File: src/rtl/mem_lsu_pkg.sv
// Shared definitions for the memory stage: op codes, FSM states and op classification helpers.
package mem_defs;

  localparam int MEM_XLEN  = 32;
  localparam int MEM_OP_W  = 4;

  typedef enum logic [MEM_OP_W-1:0] {
    MEM_NONE = 4'd0,
    MEM_LB   = 4'd1,
    MEM_LH   = 4'd2,
    MEM_LW   = 4'd3,
    MEM_LBU  = 4'd4,
    MEM_LHU  = 4'd5,
    MEM_SB   = 4'd6,
    MEM_SH   = 4'd7,
    MEM_SW   = 4'd8
  } mem_op_e;

  typedef enum logic [1:0] {
    ST_IDLE = 2'd0,
    ST_BUSY = 2'd1,
    ST_DONE = 2'd2
  } lsu_state_e;

  function automatic logic is_load(input logic [MEM_OP_W-1:0] op);
    return (op >= 4'd1) && (op <= 4'd5);
  endfunction

  function automatic logic is_store(input logic [MEM_OP_W-1:0] op);
    return (op >= 4'd6) && (op <= 4'd8);
  endfunction

  // Codes 9..15 fall through to 0, so unknown ops never look misaligned.
  function automatic logic is_misaligned(input logic [MEM_OP_W-1:0] op, input logic [1:0] off);
    logic mis;
    case (op)
      MEM_LH, MEM_LHU, MEM_SH: mis = off[0];
      MEM_LW, MEM_SW:          mis = (off != 2'b00);
      default:                 mis = 1'b0;
    endcase
    return mis;
  endfunction

endpackage

File: src/rtl/mem_lsu_align.sv
// Byte-lane steering: store replication and byte enables, load extraction and extension.
module lsu_align
  import mem_defs::*;
(
  input  logic [MEM_OP_W-1:0] st_op,
  input  logic [1:0]          st_off,
  input  logic [MEM_XLEN-1:0] sdata,
  output logic [MEM_XLEN-1:0] wdata,
  output logic [3:0]          be,
  input  logic [MEM_OP_W-1:0] ld_op,
  input  logic [1:0]          ld_off,
  input  logic [MEM_XLEN-1:0] rdata,
  output logic [MEM_XLEN-1:0] ldata
);

  logic [MEM_XLEN-1:0] shifted_s;

  assign shifted_s = rdata >> {ld_off, 3'b000};

  // Lane enables follow access size for loads and stores alike; data replicated only for stores.
  always_comb begin
    wdata = 32'h0000_0000;
    be    = 4'b0000;
    case (st_op)
      MEM_SB:           begin wdata = {4{sdata[7:0]}};  be = 4'b0001 << st_off; end
      MEM_SH:           begin wdata = {2{sdata[15:0]}}; be = st_off[1] ? 4'b1100 : 4'b0011; end
      MEM_SW:           begin wdata = sdata;            be = 4'b1111; end
      MEM_LB, MEM_LBU:  be = 4'b0001 << st_off;
      MEM_LH, MEM_LHU:  be = st_off[1] ? 4'b1100 : 4'b0011;
      MEM_LW:           be = 4'b1111;
      default:          be = 4'b0000;
    endcase
  end

  // Load result extraction with sign or zero extension.
  always_comb begin
    ldata = 32'h0000_0000;
    case (ld_op)
      MEM_LB:  ldata = {{24{shifted_s[7]}}, shifted_s[7:0]};
      MEM_LBU: ldata = {24'h00_0000, shifted_s[7:0]};
      MEM_LH:  ldata = {{16{shifted_s[15]}}, shifted_s[15:0]};
      MEM_LHU: ldata = {16'h0000, shifted_s[15:0]};
      MEM_LW:  ldata = rdata;
      default: ldata = 32'h0000_0000;
    endcase
  end

endmodule

File: src/rtl/mem_lsu.sv
// Memory stage: ALU pass-through, load/store sequencing onto a req/ack bus, stall and misalign.
module mem_lsu
  import mem_defs::*;
#(
  parameter int XLEN = 32,
  parameter int BE_W = XLEN / 8
) (
  input  logic            clk_i,
  input  logic            rst_i,
  input  logic [4:0]      reg_waddr_i,
  input  logic            reg_we_i,
  input  logic [XLEN-1:0] reg_wdata_i,
  input  logic [3:0]      mem_op_i,
  input  logic [XLEN-1:0] mem_sdata_i,
  output logic [4:0]      reg_waddr_o,
  output logic            reg_we_o,
  output logic [XLEN-1:0] reg_wdata_o,
  output logic            stall_o,
  output logic            misalign_o,
  output logic            dbus_req_o,
  output logic            dbus_we_o,
  output logic [XLEN-1:0] dbus_addr_o,
  output logic [XLEN-1:0] dbus_wdata_o,
  output logic [BE_W-1:0] dbus_be_o,
  input  logic [XLEN-1:0] dbus_rdata_i,
  input  logic            dbus_ack_i
);

  lsu_state_e      state_r, state_nxt_s;
  logic [3:0]      op_r;
  logic [1:0]      off_r;
  logic [4:0]      waddr_r;
  logic [XLEN-1:0] result_r;
  logic [XLEN-1:0] fmt_wdata_s, fmt_ldata_s;
  logic [BE_W-1:0] fmt_be_s;
  logic            is_mem_s, mis_s, start_s;

  assign is_mem_s = is_load(mem_op_i) || is_store(mem_op_i);
  assign mis_s    = is_mem_s && is_misaligned(mem_op_i, reg_wdata_i[1:0]);
  assign start_s  = (state_r == ST_IDLE) && is_mem_s && !mis_s;

  // Store side formats the incoming op; load side formats against the latched op and offset.
  lsu_align u_align (
    .st_op  (mem_op_i),
    .st_off (reg_wdata_i[1:0]),
    .sdata  (mem_sdata_i),
    .wdata  (fmt_wdata_s),
    .be     (fmt_be_s),
    .ld_op  (op_r),
    .ld_off (off_r),
    .rdata  (dbus_rdata_i),
    .ldata  (fmt_ldata_s)
  );

  // Next-state and MEM/WB / stall outputs.
  always_comb begin
    state_nxt_s = state_r;
    reg_waddr_o = reg_waddr_i;
    reg_we_o    = reg_we_i;
    reg_wdata_o = reg_wdata_i;
    stall_o     = 1'b0;
    misalign_o  = 1'b0;
    case (state_r)
      ST_IDLE: begin
        if (mis_s) begin
          misalign_o  = 1'b1;
          reg_we_o    = 1'b0;
          state_nxt_s = ST_IDLE;
        end else if (start_s) begin
          stall_o     = 1'b1;
          reg_we_o    = 1'b0;
          state_nxt_s = ST_BUSY;
        end else begin
          state_nxt_s = ST_IDLE;
        end
      end
      ST_BUSY: begin
        stall_o  = 1'b1;
        reg_we_o = 1'b0;
        if (dbus_ack_i) begin
          state_nxt_s = ST_DONE;
        end else begin
          state_nxt_s = ST_BUSY;
        end
      end
      ST_DONE: begin
        state_nxt_s = ST_IDLE;
        if (is_load(op_r)) begin
          reg_we_o    = 1'b1;
          reg_waddr_o = waddr_r;
          reg_wdata_o = result_r;
        end else begin
          reg_we_o = 1'b0;
        end
      end
      default: begin
        state_nxt_s = ST_IDLE;
        reg_we_o    = 1'b0;
      end
    endcase
  end

  // State, latched request and load result registers.
  always_ff @(posedge clk_i) begin
    if (rst_i) begin
      state_r      <= ST_IDLE;
      dbus_req_o   <= 1'b0;
      dbus_we_o    <= 1'b0;
      dbus_addr_o  <= 32'h0000_0000;
      dbus_wdata_o <= 32'h0000_0000;
      dbus_be_o    <= 4'b0000;
      result_r     <= 32'h0000_0000;
      op_r         <= MEM_NONE;
      off_r        <= 2'b00;
      waddr_r      <= 5'd0;
    end else begin
      state_r <= state_nxt_s;
      if (start_s) begin
        dbus_req_o   <= 1'b1;
        dbus_we_o    <= is_store(mem_op_i);
        dbus_addr_o  <= {reg_wdata_i[XLEN-1:2], 2'b00};
        dbus_wdata_o <= fmt_wdata_s;
        dbus_be_o    <= fmt_be_s;
        op_r         <= mem_op_i;
        off_r        <= reg_wdata_i[1:0];
        waddr_r      <= reg_waddr_i;
      end else if ((state_r == ST_BUSY) && dbus_ack_i) begin
        dbus_req_o <= 1'b0;
        result_r   <= fmt_ldata_s;
      end
    end
  end

endmodule
File: config.mk
export PLATFORM = ihp-sg13g2
export DESIGN_NAME = mem_lsu
export DESIGN_NICKNAME = d
export VERILOG_FILES = /design/src/rtl/mem_lsu_pkg.sv /design/src/rtl/mem_lsu_align.sv /design/src/rtl/mem_lsu.sv
export SDC_FILE = /design/constraint.sdc
export NUM_CORES = 1
export LEC_CHECK = 0
export ABC_AREA = 1
export ABC_CLOCK_PERIOD_IN_PS = 1400
export BUFFER_PORTS_ARGS = -buffer_cell sg13g2_buf_2
export CAP_MARGIN = 5
export CORE_AREA = 18 18 192 195
export CTS_BUF_LIST = sg13g2_buf_2
export DETAILED_ROUTE_END_ITERATION = 10
export DIE_AREA = 0 0 210 213
export SYNTH_ARGS = -nofsm -noshare
export SYNTH_HDL_FRONTEND = slang
export SYNTH_SLANG_ARGS = --single-unit
File: constraint.sdc
create_clock -name clk_i -period 1.4 [get_ports clk_i]
set_clock_uncertainty 0.2 [all_clocks]
set_input_delay 0.14 -clock clk_i [delete_from_list [all_inputs] [get_ports clk_i]]
set_output_delay 0.14 -clock clk_i [all_outputs]
set_load 0.05 [all_outputs]
# [Word level (Yosys, flattened, before mapping)]
# Cells that the tools add are included.
[classes] n_eq_ne=15 bitwise=1 shifts=2 muxes=24 magnitude_cmp=6 reduce_logical=16
[op_table] op="$pmux W32 S5" n=1
[op_table] op="$pmux W32 S3" n=1
[op_table] op="$mux W32" n=2
[op_table] op="$shr A32 B5 Y16" n=1
[op_table] op="$eq A4 B3 Y1 const B" n=6
[op_table] op="$eq A4 B2 Y1 const B" n=4
[op_table] op="$pmux W4 S3" n=1
[op_table] op="$mux W1" n=11
[op_table] op="$mux W5" n=2
[op_table] op="$eq A4 B1 Y1 const B" n=2
[op_table] op="$ge A4 B1 Y1 const B" n=2
[op_table] op="$le A4 B3 Y1 const B" n=2
[op_table] op="$logic_and A1 B1 Y1" n=7
[op_table] op="$pmux W1 S2" n=3
[op_table] op="$reduce_or A3 Y1" n=2
[op_table] op="$eq A4 B4 Y1 const B" n=1
[op_table] op="$ge A4 B3 Y1 const B" n=1
[op_table] op="$le A4 B4 Y1 const B" n=1
[op_table] op="$mux W4" n=1
[op_table] op="$pmux W2 S2" n=1
[op_table] op="$reduce_bool A2 Y1" n=2
[op_table] op="$shl A1 B2 Y4 const A" n=1
[op_table] op="$eq A2 B1 Y1 const B" n=1
[op_table] op="$eq A2 B2 Y1 const B" n=1
[op_table] op="other kinds (7)" n=7
[totals] output_inout_bits=110 register_bits=113

# [Logic depth before layout (Yosys ltp)]
# Gate-level depths: netlist (run 1).
[logic_depth] word_depth=9 mapped_depth=14 ltp_nobuf=10

# [Cells and area by module]
# From an unflattened synthesis (run 1), not the netlist that was laid out.
[unflattened] hier_cells=1086 area_unflattened_um2=13531.5
[by_module_without_submodules] module="mem_lsu" area_each_um2=10997.1 seq_area_each_um2=5535.7 instances=1 cells_per_inst=774
[by_module_without_submodules] module="lsu_align" area_each_um2=2534.4 seq_area_each_um2=0.0 instances=1 cells_per_inst=312

# [Least setup slack after synthesis (run 1)]
# OpenSTA, ideal clock, no wires.
[synth_path] kind="in2out" startpoint="input mem_op_i[0]" endpoint="output reg_we_o" arrival_ns=1.176 slack_ns=-0.116 path_stages=10 required_time_ns=1.060 cell_sequence="buf_8 nand2_1 inv_1 nand2_1 nand2_1 nor2_1 nand2b_1 buf_1 nand2b_1 o21ai_1"
[synth_between] elab_chain_cells=9
[synth_rtl] element="from (decl)" line="mem_lsu.sv:13" source="input logic [3:0] mem_op_i,"
[synth_rtl] element="$eq A4 B3 Y1 (tied with other cells)" line="mem_lsu_pkg.sv:36" source="case (op)"
[synth_rtl] element="$reduce_or A3 Y1 (no source line) (tied with other cells)"
[synth_rtl] element="$pmux W1 S2 or $logic_or A1 B1 Y1 (tied branches)" line="mem_lsu_pkg.sv:36, mem_lsu.sv:38"
[synth_rtl] element="$logic_and A1 B1 Y1" line="mem_lsu.sv:39" source="assign mis_s = is_mem_s && is_misaligned(mem_op_i, reg_wdata_i[1:0]);"
[synth_rtl] element="$logic_not A1 Y1" line="mem_lsu.sv:40" source="assign start_s = (state_r == ST_IDLE) && is_mem_s && !mis_s;"
[synth_rtl] element="$logic_and A1 B1 Y1" line="mem_lsu.sv:40"
[synth_rtl] element="$mux W1" line="mem_lsu.sv:69" source="end else if (start_s) begin"
[synth_rtl] element="$mux W1 (*)" line="mem_lsu.sv:65" source="if (mis_s) begin"
[synth_rtl] element="$pmux W1 S2 (*)" line="mem_lsu.sv:63" source="case (state_r)"
[synth_rtl] element="to (decl)" line="mem_lsu.sv:16" source="output logic reg_we_o,"
# Mark *: on every way between the ends. The rest lies on a longest branch, timed or not.

# [Worst setup path after layout (run 1)]
[layout_path] startpoint="register op_r[3]" endpoint="output reg_wdata_o[25]"
[layout_between] elab_chain_cells=4
[layout_rtl] element="from (decl)" line="mem_lsu.sv:30" source="logic [3:0] op_r;"
[layout_rtl] element="from (signal assigned)" line="mem_lsu.sv:124" source="op_r <= mem_op_i;"
[layout_rtl] element="$ge A4 B1 Y1 or $le A4 B3 Y1 (tied branches)" line="mem_lsu_pkg.sv:26" source="return (op >= 4'd1) && (op <= 4'd5);"
[layout_rtl] element="$logic_and A1 B1 Y1 (*)" line="mem_lsu_pkg.sv:26"
[layout_rtl] element="$mux W32 (*)" line="mem_lsu.sv:88" source="if (is_load(op_r)) begin"
[layout_rtl] element="$mux W32 (*)" line="mem_lsu.sv:63"
[layout_rtl] element="to (decl)" line="mem_lsu.sv:17" source="output logic [XLEN-1:0] reg_wdata_o,"
# Marked as above.

==> results.yml, run 1 <==
logic_synthesis:
  synth_most_common_cell: "nor2_1"
  ys_types: 29
  synth_ff_type: "dfrbpq_1"
  ys_seq_area_share_pct: 45.4
  netlist_instances: 907
  yosys_warnings: 1
  avgSynthCellArea_um2: 13.4
  synth_top_area_share_pct: 45.4
  ys_top_cells_by_area: "dfrbpq_1 (45%), nor2_1 (13%), nand2_1 (10%)"
  synth_top_area_cell: "dfrbpq_1"
  synthesis.area_um2: 12200
  synth_seq_cells: 113
  ys_top_cells_by_count: "nor2_1 (215), nand2_1 (169), a21oi_1 (124)"
cts:
  cts_buffers: 49
  cts_tree: "built"
  clkSinkCount: 113
  root_buffer: "buf_2"
  insertion_delay_ns: 0.44
  clk_pin_slew_ns: 0.05
  cts_htree_levels: 5
  cts_buffer_depth: 3
final_layout:
  area_delta_synth_final_pct: 60.8
  finish.net_count: 1620
  diodes: 0
  layout.cells.non_filler: 1524
  drive_gt1_share_pct: 26.7
die:
  die_w_um: 210
  core_um2: 30200
  start_util_pct: 40.3
  taps: 0
  fp.dieH_um: 213
  num_io_pins: 219
  die_area_um2: 44700
  rows: 46
detailed_routing:
  drc: 0
  drt-wirelength-per-cell_um: 24.6
  metal2_length_um: 18800
  wl_metal3_um: 16200
  drtIter0Drc: 454
  postRouteAntennaNets: 0
  first_pass_iters: 5
  drt-total-wl_um: 37500
  wl_metal4_um: 2490
  num_vias: 7942
  vias_per_cell: 5.21
critical_path:
  crit_family: "buffers and inverters"
  cp_cell_sequence: "nor2_2, nand3_1, nand3_1, nand3_1, buf_8, buf_8, buf_2, a21oi_2, buf_8"
  cp-start-kind: "flip-flop"
  r2r-end: "result_r[21]$_SDFFE_PP0P_"
  r2r_start: "state_r[1]$_SDFF_PP0_"
  endpoint_kind: "primary output"
  rr_worst_depth: 9
  worst-r2r-setup-slack_ns: -0.04
  critPathBufInv: 4
  required_ns: 1.06
  cp-startpoint: "op_r[3]$_SDFFE_PP0P_"
  crit_type: "flip-flop to primary output"
  cpMaxStageDelayCell: "dfrbpq_2"
  max_stage_delay_ns: 0.20
  crit_fanout: 8
  worstPathArrival_ns: 1.53
sta:
  tightest_slew_ns: 0.262
  finalSetupViolCount: 53
  relSlewSlack_pct: 89.6
  finalCritPeriodShare_pct: 134
  fin_ws_ns: -0.474
  hold_violations: 0
  drv_slew: 0
  fmax_mhz: 534
  drv_fanout: 1
  fin_crit_ns: 1.87
  rsz0062_at_grt: "true"
place:
  dp.cells: 1319
  io_buffers: 216
  place_congestion: 0.543
  hpwlAfterDp_um: 26800
grt:
  grt_max_degree: 17
  grt_pass1_vias: 8187
  grtUsageTotal_pct: 10.9
  gr-total-overflow: 0
  grt_pass1_wl_um: 55500
  grt_antenna_before_repair: 0
run:
  drv_cap: 0
worst_hold_path:
  min_path_cells: 6
  min-delay-start: "mem_op_i[0]"
  hp-class: "input pin to flip-flop"
  whs_endpoint: "dbus_we_o$_SDFFE_PP0P_"
pwr:
  ir_drop_v: 0.00681
  power_density_nw_per_um2: 461
  p_leak_nw: 826
  finalPower_mw: 9.04
outcome:
  violations: "max-fanout violations, negative setup slack"
  status: "finished, violations left"
## state kept, by name, indices dropped and copies added (netlist names)
signal / flops
state_r: 2
dbus_wdata_o: 32
off_r: 2
dbus_addr_o: 30
op_r: 4
result_r: 32
waddr_r: 5
dbus_we_o: 1
dbus_be_o: 4
dbus_req_o: 1
## per-stage QoR
step | TNS (ns) | instance area [um^2] | worst slack (ns) | utilization (%) | hold slack, ns
final | -16.65 | 19600 | -0.474 | 64.9 | 0.0415
after global routing | -26.45 | 19600 | -0.682 | 64.9 | 0.0194
after CTS | -18.51 | 19400 | -0.463 | 64.2 | 0.00811
after detailed placement | -3.59 | 15800 | -0.0886 | 52.2 | 0.0936
after global placement | -1.28 | 15800 | -0.0685 | 52.2 | 0.0899
after floorplan | -3.17 | 13000 | -0.114 | - | -0.00728
## routing by layer
| layer | up-vias | part of all wire, % | global-route usage, % |
|---|---|---|---|
| Metal5 | - | 0 | 0 |
| Metal2 | 3554 | 50 | 26.7 |
| Metal1 | 4094 | - | - |
| Metal3 | 294 | 43 | 17.0 |
| Metal4 | 0 | 6.7 | 1.24 |
## worst max path at each step
stage / endpoint / depth (start not counted) / slack (ns)
finish: reg_wdata_o[25] / 9 / -0.47
global route: reg_wdata_o[25] / 9 / -0.68
CTS: reg_wdata_o[29] / 10 / -0.46
detailed placement: reg_waddr_o[2] / 9 / -0.09
global placement: reg_waddr_o[2] / 8 / -0.07
floorplan: reg_waddr_o[0] / 8 / -0.11
## tightest hold or removal path, delay by kind of cell
family                 cells  cell delay [ns]
AND/OR/NAND/NOR            2             0.16
buffers and inverters      2             0.19
AO/OA/AOI/OAI              2             0.15
## kinds of logic (layout without fill, tap and decap cells)
logic type	Yosys count	after routing	share of synthesized area [%]
compound gates	208	208	16.2
buf+inv	132	636	9.41
flops	113	113	45.4
mux	10	10	1.49
other cells	2	115	0.119
simple gates	442	442	27.3
## power by group
group	switching [mW]	internal [mW]
Sequential	0.128	4.77
Combinational	1.43	1.09
Clock	0.913	0.718
## cell usage in the layout, fill, tap and decap left out, types with 11 or more instances in the layout
master / n
nand2b_1: 14
o21ai_1: 59
tiehi: 113
nor2_2: 29
buf_1: 95
inv_1: 84
a21oi_2: 28
dlygate4sd3_1: 125
nand3_1: 17
nor2_1: 189
dfrbpq_1: 109
buf_4: 11
nand2_1: 166
buf_2: 246
a21oi_1: 96
buf_8: 65
## final cells by class
cell class | count | area, um^2
clock buffers | 49 | 445
tie cells | 115 | 835
inverters | 72 | 401
multi-input cells | 660 | 5800
clock inverters | 15 | 81.6
flip-flops and latches | 113 | 5540
repair buffers | 500 | 6500
fillers | 1522 | 10600
## repair_timing
action,4_1_cts,5_1_grt
gates resized for setup,162,27
hold endpoints to repair,113,4
setup buffers,16,8
hold buffers,125,1
setup endpoints to repair,52,132
pin swaps,16,7
(Power assumes the default switching activity.)
==> run 2, diff against run 1 <==
--- a/config.mk
+++ b/config.mk
@@ -5,14 +5,14 @@
 export SDC_FILE = /design/constraint.sdc
 export NUM_CORES = 1
 export LEC_CHECK = 0
-export ABC_AREA = 1
 export ABC_CLOCK_PERIOD_IN_PS = 1400
 export BUFFER_PORTS_ARGS = -buffer_cell sg13g2_buf_2
 export CAP_MARGIN = 5
-export CORE_AREA = 18 18 192 195
+export CORE_AREA = 18 18 191 194
 export CTS_BUF_LIST = sg13g2_buf_2
 export DETAILED_ROUTE_END_ITERATION = 10
-export DIE_AREA = 0 0 210 213
+export DIE_AREA = 0 0 209 212
+export PLACE_DENSITY = 0.65
 export SYNTH_ARGS = -nofsm -noshare
 export SYNTH_HDL_FRONTEND = slang
 export SYNTH_SLANG_ARGS = --single-unit
==> run 2 against run 1 <==
Effect of this change: the flow still finishes with violations (max-fanout violations, negative setup slack); maximum frequency rose by 1.4%; die area fell by 0.94%; cell count down 10%; clock power about the same; hold slack lost 0.017 ns; sequential power decreased by 4%; critical path depth unchanged; worst setup slack improved by 0.025 ns.
==> results.yml, run 2 <==
outcome:
  status: "finished, violations left"
  violations: "max-fanout violations, negative setup slack"
logic_synthesis:
  synth_top_area_share_pct: 45.7
  avgSynthCellArea_um2: 16.3
  synth_seq_cells: 113
  synth_most_common_cell: "dfrbpq_1"
  synth_top_area_cell: "dfrbpq_1"
  netlist_instances: 742
  synthesis.area_um2: 12100
  yosys_warnings: 1
  ys_top_cells_by_count: "dfrbpq_1 (113), nor2b_1 (92), nand2_1 (68), o21ai_1 (68), a21oi_1 (63)"
  ys_top_cells_by_area: "dfrbpq_1 (46%), mux2_1 (7.8%), nor2b_1 (6.9%)"
  synth_ff_type: "dfrbpq_1"
  ys_seq_area_share_pct: 45.7
  ys_types: 33
detailed_routing:
  wl_metal3_um: 15900
  drt-wirelength-per-cell_um: 27.3
  drt-total-wl_um: 37400
  postRouteAntennaNets: 0
  drc: 0
  num_vias: 7542
  metal2_length_um: 19900
  wl_metal4_um: 1590
  drtIter0Drc: 489
  vias_per_cell: 5.50
  first_pass_iters: 5
critical_path:
  crit_fanout: 8
  required_ns: 1.06
  max_stage_delay_ns: 0.22
  cp_cell_sequence: "inv_4, nand2_2, nand4_1, buf_4, buf_16, buf_1, buf_8, mux2_1, buf_8"
  endpoint_kind: "primary output"
  cp-start-kind: "flip-flop"
  worstPathArrival_ns: 1.51
  cpMaxStageDelayCell: "dfrbpq_2"
  crit_top_cell: "buf_8"
  crit_type: "flip-flop to primary output"
cts:
  clk_pin_slew_ns: 0.06
  clkSinkCount: 113
  cts_tree: "built"
  cts_buffers: 49
  cts_htree_levels: 5
  insertion_delay_ns: 0.42
  cts_buffer_depth: 3
  root_buffer: "buf_2"
sta:
  drv_slew: 0
  fin_crit_ns: 1.85
  tns_ns: -14.24
  rsz0062_at_grt: "true"
  fin_ws_ns: -0.449
  finalSetupViolCount: 46
  tightest_slew_ns: 0.263
  hold_violations: 0
  whs_ns: 0.0246
  relSlewSlack_pct: 89.5
  drv_fanout: 1
  fmax_mhz: 541
  finalCritPeriodShare_pct: 132
grt:
  gr-total-overflow: 0
  grt_max_degree: 17
  grtUsageTotal_pct: 10.9
  grt_pass1_vias: 7472
  grt_pass1_wl_um: 54600
  grt_antenna_before_repair: 0
final_layout:
  top_regs: "dbus_wdata_o x32, result_r x32, dbus_addr_o x30"
  finish.net_count: 1467
  final_common_cell: "buf_2"
  layout.cells.non_filler: 1371
  drive_gt1_share_pct: 27.4
  mostFrequentLayoutCells: "buf_2 (255), dlygate4sd3_1 (119), buf_1 (114)"
  area_delta_synth_final_pct: 59.2
  diodes: 0
die:
  fp.dieH_um: 212
  start_util_pct: 40.4
  taps: 0
  num_io_pins: 219
  rows: 46
  die_area_um2: 44300
  die_w_um: 209
  core_um2: 30000
pwr:
  p_leak_nw: 830
  ir_drop_v: 0.00696
  power_density_nw_per_um2: 434
  finalPower_mw: 8.37
place:
  hpwlAfterDp_um: 26400
  io_buffers: 216
  dp.cells: 1159
  place_ws_ns: -0.187
  place_congestion: 0.596
worst_hold_path:
  hp-class: "input pin to flip-flop"
run:
  drv_cap: 0
==> run 2: what timing repair did <==
item | in CTS | in global routing
setup buffers | 15 | 19
endpoints found under the setup margin | 55 | 120
pin swaps | 13 | 39
hold endpoints to repair | 113 | 3
hold buffers | 118 | 2
gates resized for setup | 73 | 61
==> run 2: power breakdown <==
part | switching, mW | internal [mW]
clock | 0.921 | 0.718
sequential | 0.0732 | 4.63
combinational | 1.04 | 0.987
total | 2.03 | 6.34
==> run 2: worst max-delay path: cells and delay by family (launching register included) <==
| family | cells | cell delay, ns |
|---|---|---|
| DFF | 1 | 0.22 |
| buffers and inverters | 6 | 0.54 |
| muxes | 1 | 0.16 |
| and+or+nand+nor | 2 | 0.16 |
==> run 2: final cells by class <==
cell class | instances | area (um^2)
fillers | 1484 | 10700
multi-input cells | 523 | 5780
clock buffers | 49 | 445
inverters | 30 | 169
clock inverters | 15 | 81.6
repair buffers | 526 | 6420
flip-flops and latches | 113 | 5550
tie cells | 115 | 835
==> run 2: kinds of logic after synthesis <==
group	Yosys count	synth area share, %
simple gates	273	20.4
xor+xnor	1	0.120
mux	60	10.3
flops	113	45.7
other cells	2	0.120
compound gates	189	16.0
buf+inv	104	7.34
==> run 2: final timing paths <==
kind	start	end	slack (ns)	cells past startpoint
setup / recovery	op_r[1]$_SDFFE_PP0P_	reg_waddr_o[4]	-0.45	9
setup reg to reg	state_r[0]$_SDFF_PP0_	dbus_wdata_o[15]$_SDFFE_PP0P_	-0.06	9
hold reg to reg	dbus_be_o[2]$_SDFFE_PP0P_	dbus_be_o[2]$_SDFFE_PP0P_	0.10	2
hold / removal	mem_op_i[2]	dbus_we_o$_SDFFE_PP0P_	0.02	6
==> run 2: metrics by stage <==
| step | instance area (um^2) | utilization [%] |
|---|---|---|
| 4_1_cts | 18800 | 62.6 |
| 5_1_grt | 19300 | 64.3 |
| 6_report | 19300 | 64.3 |
| 3_3_place_gp | 15700 | 52.5 |
| 3_5_place_dp | 15700 | 52.5 |
| 2_1_floorplan | 13000 | - |
==> run 2: layer usage <==
layer | track usage [%] | part of all wire [%]
Metal4 | 0.373 | 4.2
Metal3 | 16.8 | 43
Metal2 | 27.7 | 53
Metal5 | 0 | 0
==> run 3, diff against run 2 <==
==> constraint.sdc (replaced) <==
create_clock -name clk_i -period 1.4 [get_ports clk_i]
set_clock_uncertainty 0.2 [all_clocks]
set_input_delay 0.14 -clock clk_i [delete_from_list [all_inputs] [get_ports clk_i]]
set_output_delay 0.14 -clock clk_i [all_outputs]
set_load 0.02 [all_outputs]
==> run 3 against run 2 <==
Effect of this change: clock power about the same; total power shrank 2.7%; die area unchanged; cell count decreased by 0.80%; largest power group unchanged; hold slack got worse by 0.0043 ns; count of clock-buffer cells in the layout unchanged; the flow still finishes with violations (max-fanout violations, negative setup slack); non-clock buffer count shrank 11; via count is 2.3% lower; first-iteration DRC count grew 16%.
==> results.yml, run 3 (synthesis gave the netlist of run 2 again) <==
outcome:
  status: "finished, violations left"
  violations: "max-fanout violations, negative setup slack"
final_layout:
  area_delta_synth_final_pct: 56.4
  nFillCells: 1538
  mostFrequentLayoutCells: "buf_2 (294), dlygate4sd3_1 (121), tiehi (113)"
  fin_util_pct: 63.2
  finish.net_count: 1456
  diodes: 0
  top_regs: "dbus_wdata_o x32, result_r x32, dbus_addr_o x30"
  final_common_cell: "buf_2"
  drive_gt1_share_pct: 27.1
  final_area_um2: 18900
sta:
  rsz0062_at_grt: "true"
  fin_ws_ns: -0.439
  fmax_mhz: 544
  finalCritPeriodShare_pct: 131
  finalSetupViolCount: 40
  drv_slew: 0
  tightest_slew_ns: 0.208
  relSlewSlack_pct: 91.7
  fin_crit_ns: 1.84
  hold_violations: 0
  drv_fanout: 1
grt:
  grt_pass1_vias: 7394
  gr-total-overflow: 0
  grtUsageTotal_pct: 10.7
  grt_antenna_before_repair: 0
  grt_pass1_wl_um: 53800
  grt_max_degree: 17
detailed_routing:
  first_pass_iters: 5
  postRouteAntennaNets: 0
  drt-wirelength-per-cell_um: 26.7
  drc: 0
  vias_per_cell: 5.42
  num_vias: 7365
  drt-total-wl_um: 36300
  drtIter0Drc: 566
pwr:
  swShare_pct: 22.1
  ir_drop_v: 0.00592
  internal_power_mw: 6.34
  p_seq_share_pct: 57.8
  share_comb_of_total_power_pct: 22.1
  power_density_nw_per_um2: 430
  p_leak_nw: 839
  power_switching_mw: 1.80
  p_clk_share_pct: 20.1
worst_hold_path:
  hp-class: "input pin to flip-flop"
  min-delay-start: "mem_op_i[1]"
place:
  hpwlAfterDp_um: 25700
  place_area_um2: 15600
  place_congestion: 0.574
  io_buffers: 216
critical_path:
  required_ns: 1.06
  worstPathArrival_ns: 1.50
  cp-start-kind: "flip-flop"
  crit_type: "flip-flop to primary output"
  endpoint_kind: "primary output"
  crit_fanout: 8
  cp-startpoint: "op_r[2]$_SDFFE_PP0P_"
  r2r_start: "op_r[2]$_SDFFE_PP0P_"
cts:
  clkSinkCount: 113
  insertion_delay_ns: 0.43
  root_buffer: "buf_2"
  cts_buffer_depth: 3
  cts_tree: "built"
  clk_pin_slew_ns: 0.05
  cts_htree_levels: 5
  cts_buffers: 49
run:
  drv_cap: 0
die:
  die_w_um: 209
  fp.dieH_um: 212
  rows: 46
  core_um2: 30000
  die_area_um2: 44300
  start_util_pct: 40.4
  num_io_pins: 219
  taps: 0
run 3: cell count changes in the layout (fill, tap and decap cells not counted), sizes merged:
cell	change
dlygate4sd3	+2
dlygate4sd1	+1
dlygate4sd2	-1
buf	-13
run 3: layout make-up:
class	count	area, um^2	area share [%]
clock buffers	49	445	2.35
clock inverters	15	81.6	0.431
inverters	30	165	0.872
multi-input cells	523	5730	30.2
flip-flops and latches	113	5540	29.3
tie cells	115	835	4.41
repair buffers	515	6140	32.4
run 3: layer usage:
layer	vias up	GRT usage [%]	wire length, um
Metal5	-	0	6
Metal4	2	0.393	1470
Metal3	233	16.5	15600
Metal2	3341	27.2	19200
Metal1	3789	-	-
run 3: power by group through the flow:
stage                     clock network (mW)  registers, mW  logic [mW]
after global routing                    1.83           4.71        1.93
after detailed placement                   0           4.76        1.39
after global placement                     0           4.76        1.38
final                                   1.64           4.70        1.80
after CTS                               1.66           4.70        1.65
after floorplan                            0           4.81       0.787
run 3: worst max-delay path, cell delays in order, from the launching register on:
cell	delay, ns
dfrbpq_2	0.22
nor2_2	0.06
nand2_2	0.04
nand4_1	0.16
buf_2	0.14
buf_8	0.10
buf_16	0.08
buf_2	0.07
o21ai_1	0.08
buf_2	0.12
run 3: timing repair:
action,CTS,global route
hold buffers,118,4
cloned,0,0
pin swaps,6,28
setup buffers,18,21
endpoints found under the hold margin,111,3
gates resized for setup,31,64
setup endpoints to repair,77,147
run 3: final timing paths:
| path | slack (ns) | depth (start not counted) | to |
|---|---|---|---|
| worst max-delay path | -0.44 | 9 | reg_wdata_o[18] |
| worst min-delay path | 0.02 | 7 | dbus_wdata_o[12]$_SDFFE_PP0P_ |
| worst max register to register | 0.02 | 7 | result_r[4]$_SDFFE_PP0P_ |
| worst min register to register | 0.11 | 2 | dbus_be_o[2]$_SDFFE_PP0P_ |
run 3: metrics by stage:
stage                     total power [mW]  hold slack, ns  setup TNS (ns)  setup slack [ns]  std cells
after floorplan                       5.59          0.0388        -0.00161          -0.00161        855
after global placement                6.14          0.0869           -6.78            -0.114       1144
after detailed placement              6.15          0.0868          -11.38            -0.257       1145
after CTS                             8.01         -0.0478          -24.62            -0.363       1344
after global routing                  8.46         0.00585          -21.22            -0.559       1360
final                                 8.14          0.0203          -15.12            -0.439       1360
